$ cat config.mk
export PLATFORM = asap7
export DESIGN_NAME = multicycle_controller
export DESIGN_NICKNAME = d
export VERILOG_FILES = /design/src/rtl/multicycle_controller.sv
export SDC_FILE = /design/constraint.sdc
export NUM_CORES = 1
export LEC_CHECK = 0
export BUFFER_PORTS_ARGS = -buffer_cell BUFx3_ASAP7_75t_R
export CORE_ASPECT_RATIO = 1.5
export CORE_MARGIN = 1.5
export CORE_UTILIZATION = 59
export CORNER = TC
export CTS_BUF_LIST = BUFx8_ASAP7_75t_R BUFx16f_ASAP7_75t_R
export DETAILED_ROUTE_END_ITERATION = 16
export PLACE_DENSITY_LB_ADDON = 0.1
export SYNTH_ARGS = -nofsm -noshare
export SYNTH_HDL_FRONTEND = slang
export SYNTH_SLANG_ARGS = --single-unit
$ cat constraint.sdc
# times in ps, capacitances in fF
create_clock -name i_clk -period 800 [get_ports i_clk]
set_input_delay 80 -clock i_clk [delete_from_list [all_inputs] [get_ports i_clk]]
set_output_delay 80 -clock i_clk [all_outputs]
set_load 3 [all_outputs]
$ cat src/rtl/multicycle_controller.sv
// RV32I multi-cycle control sequencer (FETCH/DECODE/EXECUTE/MEM/WRITEBACK); memory stalls on mem_ready.
// `define CTRL_TRAP_EN to trap illegal opcodes into a sticky TRAP state instead of retiring them as NOPs.
module multicycle_controller #(
    parameter int RETIRE_W = 32
) (
    input  logic                i_clk,
    input  logic                i_rst_n,
    input  logic [6:0]          i_opcode,
    input  logic [2:0]          i_funct3,
    input  logic                i_zero,
    input  logic                i_mem_ready,
    output logic                o_mem_req,
    output logic                o_mem_sel,
    output logic                o_mem_read,
    output logic                o_mem_write,
    output logic                o_ir_write,
    output logic                o_pc_write,
    output logic                o_pc_src,
    output logic                o_alu_src,
    output logic [1:0]          o_alu_op,
    output logic                o_reg_write,
    output logic                o_mem_to_reg,
    output logic [RETIRE_W-1:0] o_retired,
    output logic                o_illegal
);

    localparam logic [6:0] OP_R      = 7'b0110011;
    localparam logic [6:0] OP_I      = 7'b0010011;
    localparam logic [6:0] OP_LOAD   = 7'b0000011;
    localparam logic [6:0] OP_STORE  = 7'b0100011;
    localparam logic [6:0] OP_BRANCH = 7'b1100011;

    localparam logic [2:0] S_FETCH   = 3'd0;
    localparam logic [2:0] S_DECODE  = 3'd1;
    localparam logic [2:0] S_EXECUTE = 3'd2;
    localparam logic [2:0] S_MEM     = 3'd3;
    localparam logic [2:0] S_WB      = 3'd4;
`ifdef CTRL_TRAP_EN
    localparam logic [2:0] S_TRAP    = 3'd5;
`endif

    localparam logic [RETIRE_W-1:0] RETIRE_ONE = {{(RETIRE_W-1){1'b0}}, 1'b1};

    logic [2:0]          r_state;
    logic [6:0]          r_opcode;
    logic                r_br_ne;
    logic [RETIRE_W-1:0] r_retired;

    logic [2:0] w_next;
    logic       w_retire;
    logic       w_dec_legal;
    logic       w_is_r, w_is_i, w_is_load, w_is_store, w_is_branch;
    logic       w_mem_req, w_mem_sel, w_mem_read, w_mem_write;
    logic       w_ir_write, w_pc_write, w_pc_src, w_alu_src;
    logic [1:0] w_alu_op;
    logic       w_reg_write, w_mem_to_reg, w_illegal;

    // Legality is judged on the live IR in DECODE; later states only see latched copies.
    assign w_dec_legal = (i_opcode == OP_R) || (i_opcode == OP_I) ||
                         (i_opcode == OP_LOAD) || (i_opcode == OP_STORE) ||
                         ((i_opcode == OP_BRANCH) && (i_funct3[2:1] == 2'b00));

    assign w_is_r      = (r_opcode == OP_R);
    assign w_is_i      = (r_opcode == OP_I);
    assign w_is_load   = (r_opcode == OP_LOAD);
    assign w_is_store  = (r_opcode == OP_STORE);
    assign w_is_branch = (r_opcode == OP_BRANCH);

    always_comb begin
        w_next   = r_state;
        w_retire = 1'b0;
        case (r_state)
            S_FETCH: begin
                if (i_mem_ready) w_next = S_DECODE;
            end
            S_DECODE: begin
                if (w_dec_legal) begin
                    w_next = S_EXECUTE;
                end else begin
`ifdef CTRL_TRAP_EN
                    w_next = S_TRAP;
`else
                    w_next   = S_FETCH;
                    w_retire = 1'b1;
`endif
                end
            end
            S_EXECUTE: begin
                if (w_is_load || w_is_store) begin
                    w_next = S_MEM;
                end else if (w_is_branch) begin
                    w_next   = S_FETCH;
                    w_retire = 1'b1;
                end else begin
                    w_next = S_WB;
                end
            end
            S_MEM: begin
                if (i_mem_ready) begin
                    if (w_is_load) begin
                        w_next = S_WB;
                    end else begin
                        w_next   = S_FETCH;
                        w_retire = 1'b1;
                    end
                end
            end
            S_WB: begin
                w_next   = S_FETCH;
                w_retire = 1'b1;
            end
`ifdef CTRL_TRAP_EN
            S_TRAP: w_next = S_TRAP;
`endif
            default: w_next = S_FETCH;
        endcase
    end

    always_comb begin
        w_mem_req    = 1'b0;
        w_mem_sel    = 1'b0;
        w_mem_read   = 1'b0;
        w_mem_write  = 1'b0;
        w_ir_write   = 1'b0;
        w_pc_write   = 1'b0;
        w_pc_src     = 1'b0;
        w_alu_src    = 1'b0;
        w_alu_op     = 2'b00;
        w_reg_write  = 1'b0;
        w_mem_to_reg = 1'b0;
        w_illegal    = 1'b0;
        case (r_state)
            S_FETCH: begin
                w_mem_req  = 1'b1;
                w_ir_write = i_mem_ready;
                w_pc_write = i_mem_ready;
            end
            S_EXECUTE: begin
                if (w_is_r) begin
                    w_alu_op = 2'b10;
                end else if (w_is_i) begin
                    w_alu_src = 1'b1;
                    w_alu_op  = 2'b10;
                end else if (w_is_load || w_is_store) begin
                    w_alu_src = 1'b1;
                end else if (w_is_branch) begin
                    // BNE inverts the sense of the ALU zero flag.
                    w_alu_op   = 2'b01;
                    w_pc_write = i_zero ^ r_br_ne;
                    w_pc_src   = i_zero ^ r_br_ne;
                end
            end
            S_MEM: begin
                w_mem_req   = 1'b1;
                w_mem_sel   = 1'b1;
                w_mem_read  = w_is_load;
                w_mem_write = w_is_store;
            end
            S_WB: begin
                w_reg_write  = 1'b1;
                w_mem_to_reg = w_is_load;
            end
`ifdef CTRL_TRAP_EN
            S_TRAP: w_illegal = 1'b1;
`endif
            default: ;
        endcase
    end

    always_ff @(posedge i_clk or negedge i_rst_n) begin
        if (!i_rst_n) begin
            r_state   <= S_FETCH;
            r_opcode  <= 7'd0;
            r_br_ne   <= 1'b0;
            r_retired <= '0;
        end else begin
            r_state <= w_next;
            if (r_state == S_DECODE) begin
                r_opcode <= i_opcode;
                r_br_ne  <= i_funct3[0];
            end
            if (w_retire) r_retired <= r_retired + RETIRE_ONE;
        end
    end

    // Reset gates every control combinationally so an in-flight access drops the instant reset asserts.
    assign o_mem_req    = w_mem_req    & i_rst_n;
    assign o_mem_sel    = w_mem_sel    & i_rst_n;
    assign o_mem_read   = w_mem_read   & i_rst_n;
    assign o_mem_write  = w_mem_write  & i_rst_n;
    assign o_ir_write   = w_ir_write   & i_rst_n;
    assign o_pc_write   = w_pc_write   & i_rst_n;
    assign o_pc_src     = w_pc_src     & i_rst_n;
    assign o_alu_src    = w_alu_src    & i_rst_n;
    assign o_alu_op     = w_alu_op     & {2{i_rst_n}};
    assign o_reg_write  = w_reg_write  & i_rst_n;
    assign o_mem_to_reg = w_mem_to_reg & i_rst_n;
    assign o_illegal    = w_illegal    & i_rst_n;
    assign o_retired    = r_retired;

endmodule

After elaboration in Yosys (flattened, before gate mapping):

Index checks and enable logic that the tools add are counted.

* memories: 0
* output and inout bits: 45
* RAM bits: 0
* register bits: 43
* word-level logic and storage cells: 78
* memory bits (read-only): 0
* input port bits: 14
* bits in latches: 0

* mux-type cells: 35
* div/mod/pow operators: 0
* bitwise logic cells: 12
* reductions and logical operators: 10
* multipliers: 0
* equal/unequal tests: 16
* shifts and indexed selects: 0
* $lt $le $gt $ge: 0
* $add $sub $neg: 1

Operators by type and width (count)
* 32-bit by 1-bit adder with 32-bit output, second input constant: 1
* 7-bit by 6-bit == test with 1-bit output, second input constant: 4
* 1-bit two-way mux: 23
* 3-bit two-way mux: 5
* 7-bit by 2-bit == test with 1-bit output, second input constant: 2
* 7-bit by 5-bit == test with 1-bit output, second input constant: 2
* 7-bit == test, second input constant: 2
* 3-bit one-hot mux with 4 select lines: 1
* 1-bit bitwise AND: 10
* 2-bit two-way mux: 4
* 3-bit by 2-bit == test with 1-bit output, second input constant: 2
* 1-bit logical OR: 5
* 2-bit inequality test, second input constant: 2
* 1-bit one-hot mux with 4 select lines: 1
* 3-bit by 1-bit == test with 1-bit output, second input constant: 1
* 3-bit == test, second input constant: 1
* 3-bit logical NOT: 1
* 2-bit bitwise AND: 1
* 2-bit logical NOT: 1
* 1-bit one-hot mux with 2 select lines: 1
* 2-bit AND reduction: 1
* 2-bit OR reduction: 1
* 1-bit logical AND: 1
* 1-bit bitwise XOR: 1

Longest topological paths before layout:

Gate-level depths: netlist of the first run.

* depth in word-level cells: 7
* gate-level depth with buffers: 8
* depth with buffers taken out: 7

Least setup slack after synthesis of the first run:

No wires, ideal clock.

* path type: register to register
* start point: register r_retired[1], in the netlist o_retired[1]
* end point: register r_retired[26], in the netlist o_retired[26]
* clock period less this slack: 364.7 ps
* slack: 435.3 ps
* arrival time: 336.4 ps
* cell stages (with the launch flop): 8
* library setup time: 28.3 ps
* data required time: 771.7 ps
* path buffers: 1
* path through: DFFASRHQNx1 > OR4x1 > OR5x1 > BUFx3 > OR3x1 > OR4x1 > OR4x1 > XNOR2x1

* cells in the longest elaborated chain, start to end: 1

Ends and longest elaborated chain
* from (decl): RTL line 47 `logic [RETIRE_W-1:0] r_retired;`
* from (signal assigned): RTL line 182 `if (w_retire) r_retired <= r_retired + RETIRE_ONE;`
* 32-bit by 1-bit adder with 32-bit output: RTL line 182

Every way passes these cells.
A chain may end at the register's enable or synchronous reset.

Worst setup path in the final report of the first run:

* start point: register r_retired[1], in the netlist o_retired[1]
* end point: register r_retired[30], in the netlist o_retired[30]

The elaborated chain is that of the path after synthesis.

==> metrics.md, run 1 <==
| Metric | Value |
|---|---|
| Status | `finished clean` |
| Setup TNS Final | `0 ps` |
| Synth Instances | `236` |
| Setup Fix Bufs, Post-CTS | `0` |
| Seq pwr share | `41.1%` |
| Commonest non-fill, non-tap cell in the layout | `BUFx3` |
| Layout area overhead | `27.07%` |
| Worst Setup Path Type | `reg -> reg` |
| Core area | `57.01 um2` |
| 1st-pass router iterations | `3` |
| VDD IR max | `1210 uV` |
| Worst path cell trace | `OR4x1, OR5x1, OR3x1, OR4x1, OR3x1, XNOR2x2` |
| Fraction of the mapped netlist area in simple logic gates | `23.08%` |
| WL per Instance | `1.656 um` |
| Worst Skew | `3.303 ps` |
| Complex-gate fraction of the synthesized area | `7.637%` |
| Data arrival, critical path | `451 ps` |
| Port bufs | `57` |
| Vias | `2431` |
| Clock network power share | `29.6%` |
| CP Capture Type | `flop` |
| Unrepaired setup endpoints after global routing | `no` |
| Post_cts resized | `0` |
| Dominant cell type by area after synthesis | `DFFASRHQNx1` |
| Gr usage total | `7.236%` |
| Buf/Inv on CP | `0` |
| Main combinational cell family by area after synthesis | `simple AND/OR/NAND/NOR gates` |
| Antenna Cells | `0` |
| Comb pwr share | `29.3%` |
| Top-area cell type share of the netlist area | `47.43%` |
| Initial Util | `60.28%` |
| Fmax | `2385 MHz` |
| CP max FO | `12` |
| Fillers | `316` |
| Register area | `16.30 um2` |
| CTS tree | `done` |
| CTS H-Tree Depth | `2` |
| Vias in the first global route | `2320` |
| Routed WL | `664 um` |
| Post-synthesis adder-cell area fraction | `0%` |
| Final Wtd Congestion | `0.5277` |
| Die Area | `114.0 um2` |
| Slew headroom | `54.10%` |
| Clock root buffer | `BUFx8` |
| Final ANT Viol Nets | `0` |
| Synth cell types | `24` |
| Clock insertion delay at the later pin of the skew report | `49 ps` |
| #FFs+latches synth | `43` |
| Pleak | `34.87 nW` |
| Max Cap Viol | `0` |
| HP Class | `in -> reg` |
| Die width | `9.231 um` |
| NetSw | `0.05533 mW` |
| PwrDens | `3555 mW/mm2` |
| Switch share | `35.64%` |
| Post-DP HPWL | `508.7 um` |
| Grt ovf | `0` |
| CP peak stage delay | `79 ps` |
| # hold bufs at CTS | `0` |
| Slowest cell on crit path | `OR5x1` |
| Final worst path period need | `419.3 ps` |
| Post-Route Utilization | `76.60%` |
| Share of layout cells above drive strength 1 | `31.53%` |
| Ports | `59` |
| Max Transition Viols Final | `0` |
| Area occupied by multi-input gates | `15.32 um2` |
| Critical Path RT | `832 ps` |
| Synth Cell Area | `34.37 um2` |
| Sequential area share after synthesis | `47.43%` |
| Average size of a mapped cell | `0.1456 um2` |
| Final Hold Fails | `0` |
| Core Rows | `34` |
| DRC errors left | `0` |
| # nets final | `346` |
| Post-synthesis xor/xnor area fraction | `13.87%` |
| Clk buf depth | `2` |
| Vias per cell | `6.062` |
| Cell family with most CP delay | `simple AND/OR/NAND/NOR gates` |
| Most frequent cells in the layout | `BUFx3 (57), DFFASRHQNx1 (43), TIEHIx1 (43)` |
| Clock Sinks | `43` |
| Synth area leaders | `DFFASRHQNx1 (47%), XNOR2x2 (9.8%), OR4x1 (5.9%)` |
| Worst slew pin tran | `146.9 ps` |
| Final period utilization | `52.41%` |
| Internal | `0.09988 mW` |
| Yosys warnings | `1` |
| Worst Setup Start Kind | `flop` |
| CTS clock-pin slew for the worst setup and hold paths | `17 ps` |
| DR iter-0 viols | `84` |
| Largest net degree at the start of global routing | `50` |
| # setup viols final | `0` |
| Chip height | `12.35 um` |
| CTS Buf Count | `5` |
| First-pass GRT wire length | `1.068 mm` |
==> registers in the layout (all words and copies together) (netlist names) <==
signal	flops
r_br_ne	1
r_state	3
o_retired	32
r_opcode	7
==> cells by family (layout without fill, tap and decap cells) <==
| kind of cell | count (synthesis) | count (layout) |
|---|---|---|
| and+or+nand+nor | 83 | 83 |
| buffers and inverters | 53 | 108 |
| other | 2 | 44 |
| AOI/OAI and AO/OA | 26 | 26 |
| xor gates and xnor gates | 29 | 29 |
| DFF | 43 | 43 |
==> power by group through the flow <==
stage | clock [mW] | sequential (mW) | combinational (mW)
finish | 0.0459 | 0.0638 | 0.0455
global route | 0.0488 | 0.0644 | 0.0476
CTS | 0.0465 | 0.0635 | 0.0450
detailed placement | 0 | 0.0645 | 0.0448
global placement | 0 | 0.0641 | 0.0444
floorplan | 0 | 0.0627 | 0.0323
==> per-layer routing <==
layer	global-route usage, %	wire (um)	part of all wire (%)
M2	12.97	216	33
M3	16.19	359	54
M4	3.206	61	9.2
M5	2.804	27	4.1
M6	0	0	0
M7	0	0	0
==> layout make-up <==
cell class,instances,area share [%]
Timing Repair Buffer,58,11.89
Tie cell,44,4.407
Clock buffer,5,2.003
Clock inverter,3,0.5342
Multi-Input combinational cell,138,35.09
Tap cell,68,4.541
Sequential cell,43,37.33
Inverter,42,4.207
==> worst reg2reg max path, delay by kind of cell (launching register included) <==
family / cells / stage delay, ps
simple gates: 5 / 296
flops: 1 / 77
xor+xnor: 1 / 29
==> synth_stat cells <==
| master | number |
|---|---|
| AND4x1 | 4 |
| TIELOx1 | 1 |
| BUFx2 | 10 |
| NAND2x1 | 1 |
| DFFASRHQNx1 | 43 |
| AO21x1 | 13 |
| AND5x1 | 2 |
| AND2x2 | 11 |
| XNOR2x2 | 21 |
| OA21x2 | 2 |
| TIEHIx1 | 1 |
| AND3x1 | 8 |
| AO32x1 | 3 |
| XNOR2x1 | 8 |
| OR4x1 | 20 |
| OA211x2 | 2 |
| INVx1 | 42 |
| OAI21x1 | 4 |
| AOI21x1 | 2 |
| OR5x1 | 9 |
| OR2x2 | 3 |
| OR3x1 | 14 |
| BUFx3 | 1 |
| NOR2x1 | 11 |
==> per-stage QoR <==
step                setup WS (ps)  power [mW]  std cells  instance area, um2  hold slack (ps)
detailed placement          382.8      0.1093        392               42.35            66.84
CTS                         384.3      0.1550        400               43.46            49.67
finish                      380.7      0.1552        401               43.67            50.70
global placement            388.9      0.1086        392               42.35            66.36
global route                372.9      0.1608        401               43.67            47.76
floorplan                   435.3     0.09502        278               36.20            58.84
==> path summary, 6_finish.rpt <==
kind | from | end | slack [ps] | cells past startpoint
max reg2reg | o_retired[1]$_DFFE_PN0P_ | o_retired[30]$_DFFE_PN0P_ | 381 | 6
min | i_opcode[0] | r_opcode[0]$_DFFE_PN0P_ | 51 | 2
min reg2reg | o_retired[31]$_DFFE_PN0P_ | o_retired[31]$_DFFE_PN0P_ | 66 | 2
max | o_retired[1]$_DFFE_PN0P_ | o_retired[30]$_DFFE_PN0P_ | 381 | 6
max in group asynchronous | i_rst_n | o_retired[3]$_DFFE_PN0P_ | 717 | 1
min in group asynchronous | i_rst_n | r_state[1]$_DFFE_PN0P_ | 53 | 1
Power figures use the tool's default switching activity.
==> inputs of run 2 (changes only) <==
CORE_UTILIZATION = 55   (was 59)
clock period = 420 ps   (was 800 ps; I/O delays follow)
==> metrics.md, run 2 (same netlist as run 1, synthesis figures left out) <==
| Metric | Value |
|---|---|
| Worst Skew | `2.483 ps (-0.8200 ps)` |
| WL per Instance | `1.613 um (-2.6%)` |
| Slowest cell on crit path | `DFFASRHQNx1` |
| # setup viols final | `0 (unchanged)` |
| Crit. Startpoint | `o_retired[15]$_DFFE_PN0P_` |
| CTS clock-pin slew for the worst setup and hold paths | `16 ps (about the same)` |
| DRC errors left | `0 (unchanged)` |
| Gr usage total | `7.011% (-0.22 points)` |
| Clock root buffer | `BUFx8` |
| Unrepaired setup endpoints after global routing | `no` |
| VDD IR max | `1920 uV (+59%)` |
| CP Capture Type | `flop` |
| NetSw | `0.09906 mW (+79%)` |
| Max reg flops | `32 (unchanged)` |
| M3 usage | `15.23% (-0.95 points)` |
| Post-Route Utilization | `72.10% (-4.5 points)` |
| GRT M4 Usage | `2.920% (-0.29 points)` |
| Clk buf depth | `2 (unchanged)` |
| Initial Util | `56.59% (-3.7 points)` |
| Worst Setup Start Kind | `flop` |
| Final period utilization | `85.63% (+33 points)` |
| Vias per cell | `6.086 (+0.39%)` |
| Final worst path period need | `359.7 ps (-59.63 ps)` |
| Die width | `9.454 um (+2.4%)` |
| Status | `finished clean` |
| Port bufs | `57 (unchanged)` |
| Commonest non-fill, non-tap cell in the layout | `BUFx3` |
| Routed WL | `655 um (-1.4%)` |
| Most frequent cells in the layout | `BUFx3 (61), INVx1 (44), DFFASRHQNx1 (43), TIEHIx1 (43), XNOR2x2 (21)` |
| Layout area overhead | `27.41%` |
| PwrDens | `6555 mW/mm2 (+84%)` |
| Data arrival, critical path | `391 ps (-60 ps)` |
| Pleak | `35.13 nW (+0.74%)` |
| Final Instance Area | `43.78 um2 (+0.27%)` |
| Chip height | `12.68 um (+2.7%)` |
| 1st-pass router iterations | `3 (unchanged)` |
| Core Rows | `35 (+2.9%)` |
| Setup Fix Bufs, Post-CTS | `0 (unchanged)` |
| Vias | `2471 (+1.6%)` |
| Die Area | `119.9 um2 (+5.2%)` |
| Worst slew pin tran | `152.0 ps (+5.080 ps)` |
| CTS tree | `done` |
| Placement-stage cell area | `42.76 um2 (+0.96%)` |
| Final Wtd Congestion | `0.5269 (-0.15%)` |
| First-pass GRT wire length | `1.113 mm (+4.2%)` |
| Clock insertion delay at the later pin of the skew report | `48 ps (about the same)` |
| Switch share | `34.51% (-1.1 points)` |
| # hold bufs at CTS | `0 (unchanged)` |
| Antenna Cells | `0 (unchanged)` |
| Clock network power share | `28.3% (-1.3 points)` |
| Comb pwr share | `29.6% (+0.3 points)` |
| Critical Path RT | `451 ps (-381 ps)` |
| Max Transition Viols Final | `0 (unchanged)` |
| Post-DP HPWL | `509 um (about the same)` |
| Share of layout cells above drive strength 1 | `31.55% (about the same)` |
| Grt ovf | `0 (unchanged)` |
| Worst path cell trace | `OR3x1, OR3x1, OR2x2, OR4x1, OR5x1, OR4x1, XNOR2x2` |
| Core area | `60.73 um2 (+6.5%)` |
| Ports | `59 (unchanged)` |
| CP peak stage delay | `69 ps (-10 ps)` |
| Largest net degree at the start of global routing | `50 (unchanged)` |
| CTS H-Tree Depth | `2 (unchanged)` |
| CTS Buf Count | `5 (unchanged)` |
| Final Hold Fails | `0 (unchanged)` |
| Reg2reg start | `o_retired[15]$_DFFE_PN0P_` |
| Internal | `0.1879 mW (+88%)` |
| Fmax | `2780 MHz (+17%)` |
| Final ANT Viol Nets | `0 (unchanged)` |
| HP Class | `in -> async` |
| Gr busiest metal | `M3` |
| Cells after DPL | `398 (+1.5%)` |
| DR iter-0 viols | `50 (-40%)` |
| Post_cts resized | `0 (unchanged)` |
| M2 GRT Util | `13.40% (+0.42 points)` |
| Clock Sinks | `43 (unchanged)` |
| CP max FO | `5 (-7)` |
| Worst Setup Path Type | `reg -> reg` |
| Vias in the first global route | `2370 (+2.2%)` |
| # nets final | `349 (+0.87%)` |
| Non-Filler Instances | `406 (+1.2%)` |
| Setup TNS Final | `0 ps (unchanged)` |
| Slew headroom | `52.51% (-1.6 points)` |
| Seq pwr share | `42.1% (+1.0 points)` |
| Max Cap Viol | `0 (unchanged)` |
==> run 2: cell types whose count changed in the layout (fill, tap and decap cells not counted), sizes merged <==
| cell | delta |
|---|---|
| BUF | +3 |
==> run 2: routing by layer <==
layer	routed length, um	up-vias
M6	0	0
M3	356	174
M2	201	1321
M4	64	43
M5	32	0
M7	0	-
M1	-	933
==> run 2: area by class of cell <==
| cell class | count | area, um2 |
|---|---|---|
| tap | 70 | 2.041 |
| sequential | 43 | 16.30 |
| clock inverter | 3 | 0.1458 |
| inverter | 42 | 1.837 |
| fill | 343 | 16.94 |
| tie | 44 | 1.925 |
| multi-input combinational | 138 | 15.32 |
| clock buffer | 5 | 0.8748 |
| timing repair buffer | 61 | 5.336 |
==> run 2: per-stage QoR <==
step / worst slack [ps] / hold slack (ps) / power [mW]
6_report: 60.35 / 8.436 / 0.2870
5_1_grt: 51.25 / 11.56 / 0.2980
2_1_floorplan: 55.34 / 20.84 / 0.1810
3_5_place_dp: 64.83 / 65.68 / 0.2085
4_1_cts: 61.70 / 12.23 / 0.2882
3_3_place_gp: 66.73 / 65.16 / 0.2073
==> run 2: critical path, delay by kind of cell (launching register included) <==
| kind | cells | cell delay, ps |
|---|---|---|
| AND/OR/NAND/NOR | 6 | 244 |
| XOR/XNOR | 1 | 30 |
| flip-flops | 1 | 69 |
==> run 2: path summary, 6_finish.rpt <==
kind	end	slack, ps	cells past startpoint
hold reg to reg	o_retired[31]$_DFFE_PN0P_	67	2
setup / recovery	o_retired[29]$_DFFE_PN0P_	60	7
max in group asynchronous	o_retired[13]$_DFFE_PN0P_	371	1
min in group i_clk	r_br_ne$_DFFE_PN0P_	12	2
setup reg to reg	o_retired[29]$_DFFE_PN0P_	60	7
hold / removal	o_retired[28]$_DFFE_PN0P_	8	1
==> run 2: power groups by stage <==
stage          registers (mW)  clock network [mW]  logic, mW
2_1_floorplan           0.119                   0     0.0615
3_3_place_gp            0.122                   0     0.0849
3_5_place_dp            0.123                   0     0.0856
4_1_cts                 0.121              0.0816     0.0858
5_1_grt                 0.122              0.0856     0.0900
6_report                0.121              0.0811     0.0850
==> inputs of run 3 (changes only) <==
--- a/config.mk
+++ b/config.mk
@@ -14,4 +14,5 @@
 export DETAILED_ROUTE_END_ITERATION = 16
 export PLACE_DENSITY_LB_ADDON = 0.1
+export RECOVER_POWER = 25
 export SYNTH_ARGS = -nofsm -noshare
 export SYNTH_HDL_FRONTEND = slang
==> constraint.sdc (replaced) <==
# times in ps, capacitances in fF
create_clock -name i_clk -period 420 [get_ports i_clk]
set_input_delay 0 -clock i_clk [delete_from_list [all_inputs] [get_ports i_clk]]
set_output_delay 0 -clock i_clk [all_outputs]
set_load 3 [all_outputs]
==> metrics.md, run 3 (same netlist as run 1, synthesis figures left out) <==
| Metric | Value |
|---|---|
| VDD IR max | `1939 uV (+0.99%)` |
| Post_cts resized | `0 (unchanged)` |
| Setup TNS Final | `0 ps (unchanged)` |
| Unrepaired setup endpoints after global routing | `no` |
| Status | `finished clean` |
| Worst slew pin tran | `189.2 ps (+37.20 ps)` |
| CP max FO | `5 (unchanged)` |
| # hold bufs at CTS | `19 (+19)` |
| CP Capture Type | `flop` |
| Gr usage total | `7.159% (+0.15 points)` |
| Die width | `9.454 um (unchanged)` |
| Clock root buffer | `BUFx8` |
| Fmax | `2778 MHz (about the same)` |
| Critical Path RT | `451 ps (about the same)` |
| Final period utilization | `85.70% (about the same)` |
| Max Cap Viol | `0 (unchanged)` |
| Final worst path period need | `359.9 ps (+0.2684 ps)` |
| Vias in the first global route | `2480 (+4.6%)` |
| CTS Buf Count | `5 (unchanged)` |
| Grt ovf | `0 (unchanged)` |
| Ports | `59 (unchanged)` |
| # nets final | `368 (+5.4%)` |
| Final ANT Viol Nets | `0 (unchanged)` |
| Clock insertion delay at the later pin of the skew report | `48 ps (about the same)` |
| Final Wtd Congestion | `0.5269 (unchanged)` |
| PwrDens | `6414 mW/mm2 (-2.1%)` |
| Vias per cell | `5.958 (-2.1%)` |
| Largest net degree at the start of global routing | `44 (-12%)` |
| Final Hold Fails | `0 (unchanged)` |
| DRC errors left | `0 (unchanged)` |
| Worst Skew | `2.534 ps (+0.05040 ps)` |
| Core Rows | `35 (unchanged)` |
| CTS tree | `done` |
| Worst Setup Path Type | `reg -> reg` |
| # setup viols final | `0 (unchanged)` |
| Layout area overhead | `31.40%` |
| DR iter-0 viols | `47 (-6.0%)` |
| Clk buf depth | `2 (unchanged)` |
| Pleak | `36.39 nW (+3.6%)` |
| Most frequent cells in the layout | `BUFx3 (60), INVx1 (44), DFFASRHQNx1 (43), TIEHIx1 (43), XNOR2x2 (21)` |
| Routed WL | `671 um (+2.4%)` |
| Setup Fix Bufs, Post-CTS | `0 (unchanged)` |
| Share of layout cells above drive strength 1 | `35.21% (+3.7 points)` |
| Port bufs | `57 (unchanged)` |
| Core area | `60.73 um2 (unchanged)` |
| Die Area | `119.9 um2 (unchanged)` |
| Data arrival, critical path | `391 ps (about the same)` |
| CTS clock-pin slew for the worst setup and hold paths | `16 ps (about the same)` |
| Post-DP HPWL | `509 um (unchanged)` |
| Clock Sinks | `43 (unchanged)` |
| HP Class | `in -> reg` |
| Slew headroom | `40.89% (-12 points)` |
| Commonest non-fill, non-tap cell in the layout | `BUFx3` |
| Worst Setup Start Kind | `flop` |
| Chip height | `12.68 um (unchanged)` |
| 1st-pass router iterations | `2 (-1)` |
| Total Power | `0.2896 mW (+0.92%)` |
| CTS H-Tree Depth | `2 (unchanged)` |
| Antenna Cells | `0 (unchanged)` |
| WL per Instance | `1.579 um (-2.1%)` |
| Initial Util | `56.59% (unchanged)` |
| Vias | `2532 (+2.5%)` |
| Max reg flops | `32 (unchanged)` |
| First-pass GRT wire length | `1.138 mm (+2.2%)` |
| Max Transition Viols Final | `0 (unchanged)` |
==> run 3: cell count changes in the layout (fill, tap and decap cells not counted), sizes merged <==
cell | before | now
BUF | 66 | 85
==> run 3: where the power goes <==
group,internal [mW],total [mW],switching [mW]
registers,0.104,0.121,0.0169
clock network,0.0421,0.0807,0.0386
logic,0.0441,0.0880,0.0439
==> run 3: per-layer routing <==
layer,wire length (um),global-route usage (%),up-vias
M6,0,0,0
M4,65,3.160,39
M2,205,13.24,1368
M1,-,-,970
M7,0,0,-
M5,29,2.423,0
M3,370,15.91,155
==> run 3: through the flow <==
stage | worst slack [ps] | utilization, % | hold WS [ps] | instances | instance area (um2)
4_1_cts | 61.70 | 74.38 | 0.7624 | 425 | 45.17
3_3_place_gp | 66.73 | 70.42 | 23.16 | 398 | 42.76
6_report | 60.08 | 74.36 | 1.400 | 425 | 45.15
5_1_grt | 51.25 | 74.36 | 2.349 | 425 | 45.15
2_1_floorplan | 55.34 | - | -21.16 | 278 | 36.20
3_5_place_dp | 64.83 | 70.42 | 23.68 | 398 | 42.76
==> run 3: final timing paths <==
path	end	cells after the start	startpoint	slack (ps)
worst max-delay path	o_retired[29]$_DFFE_PN0P_	7	o_retired[15]$_DFFE_PN0P_	60
worst min-delay path	r_state[1]$_DFFE_PN0P_	4	i_funct3[1]	1
worst max register to register	o_retired[29]$_DFFE_PN0P_	7	o_retired[15]$_DFFE_PN0P_	60
worst min register to register	o_retired[31]$_DFFE_PN0P_	2	o_retired[31]$_DFFE_PN0P_	67
max in group asynchronous	o_retired[2]$_DFFE_PN0P_	3	i_rst_n	349
min in group asynchronous	o_retired[31]$_DFFE_PN0P_	3	i_rst_n	26
==> run 3: layout make-up <==
type | count | area [um2]
clock buffer | 5 | 0.8748
clock inverter | 3 | 0.1458
sequential | 43 | 16.30
inverter | 42 | 1.837
tie | 44 | 1.925
tap | 70 | 2.041
fill | 334 | 15.57
multi-input combinational | 138 | 15.32
timing repair buffer | 80 | 6.707
==> run 3: worst max-delay path, stage by stage (launching register included) <==
cell	delay [ps]
DFFASRHQNx1	69
OR3x1	40
OR3x1	42
OR2x2	33
OR4x1	41
OR5x1	48
OR4x1	40
XNOR2x2	30
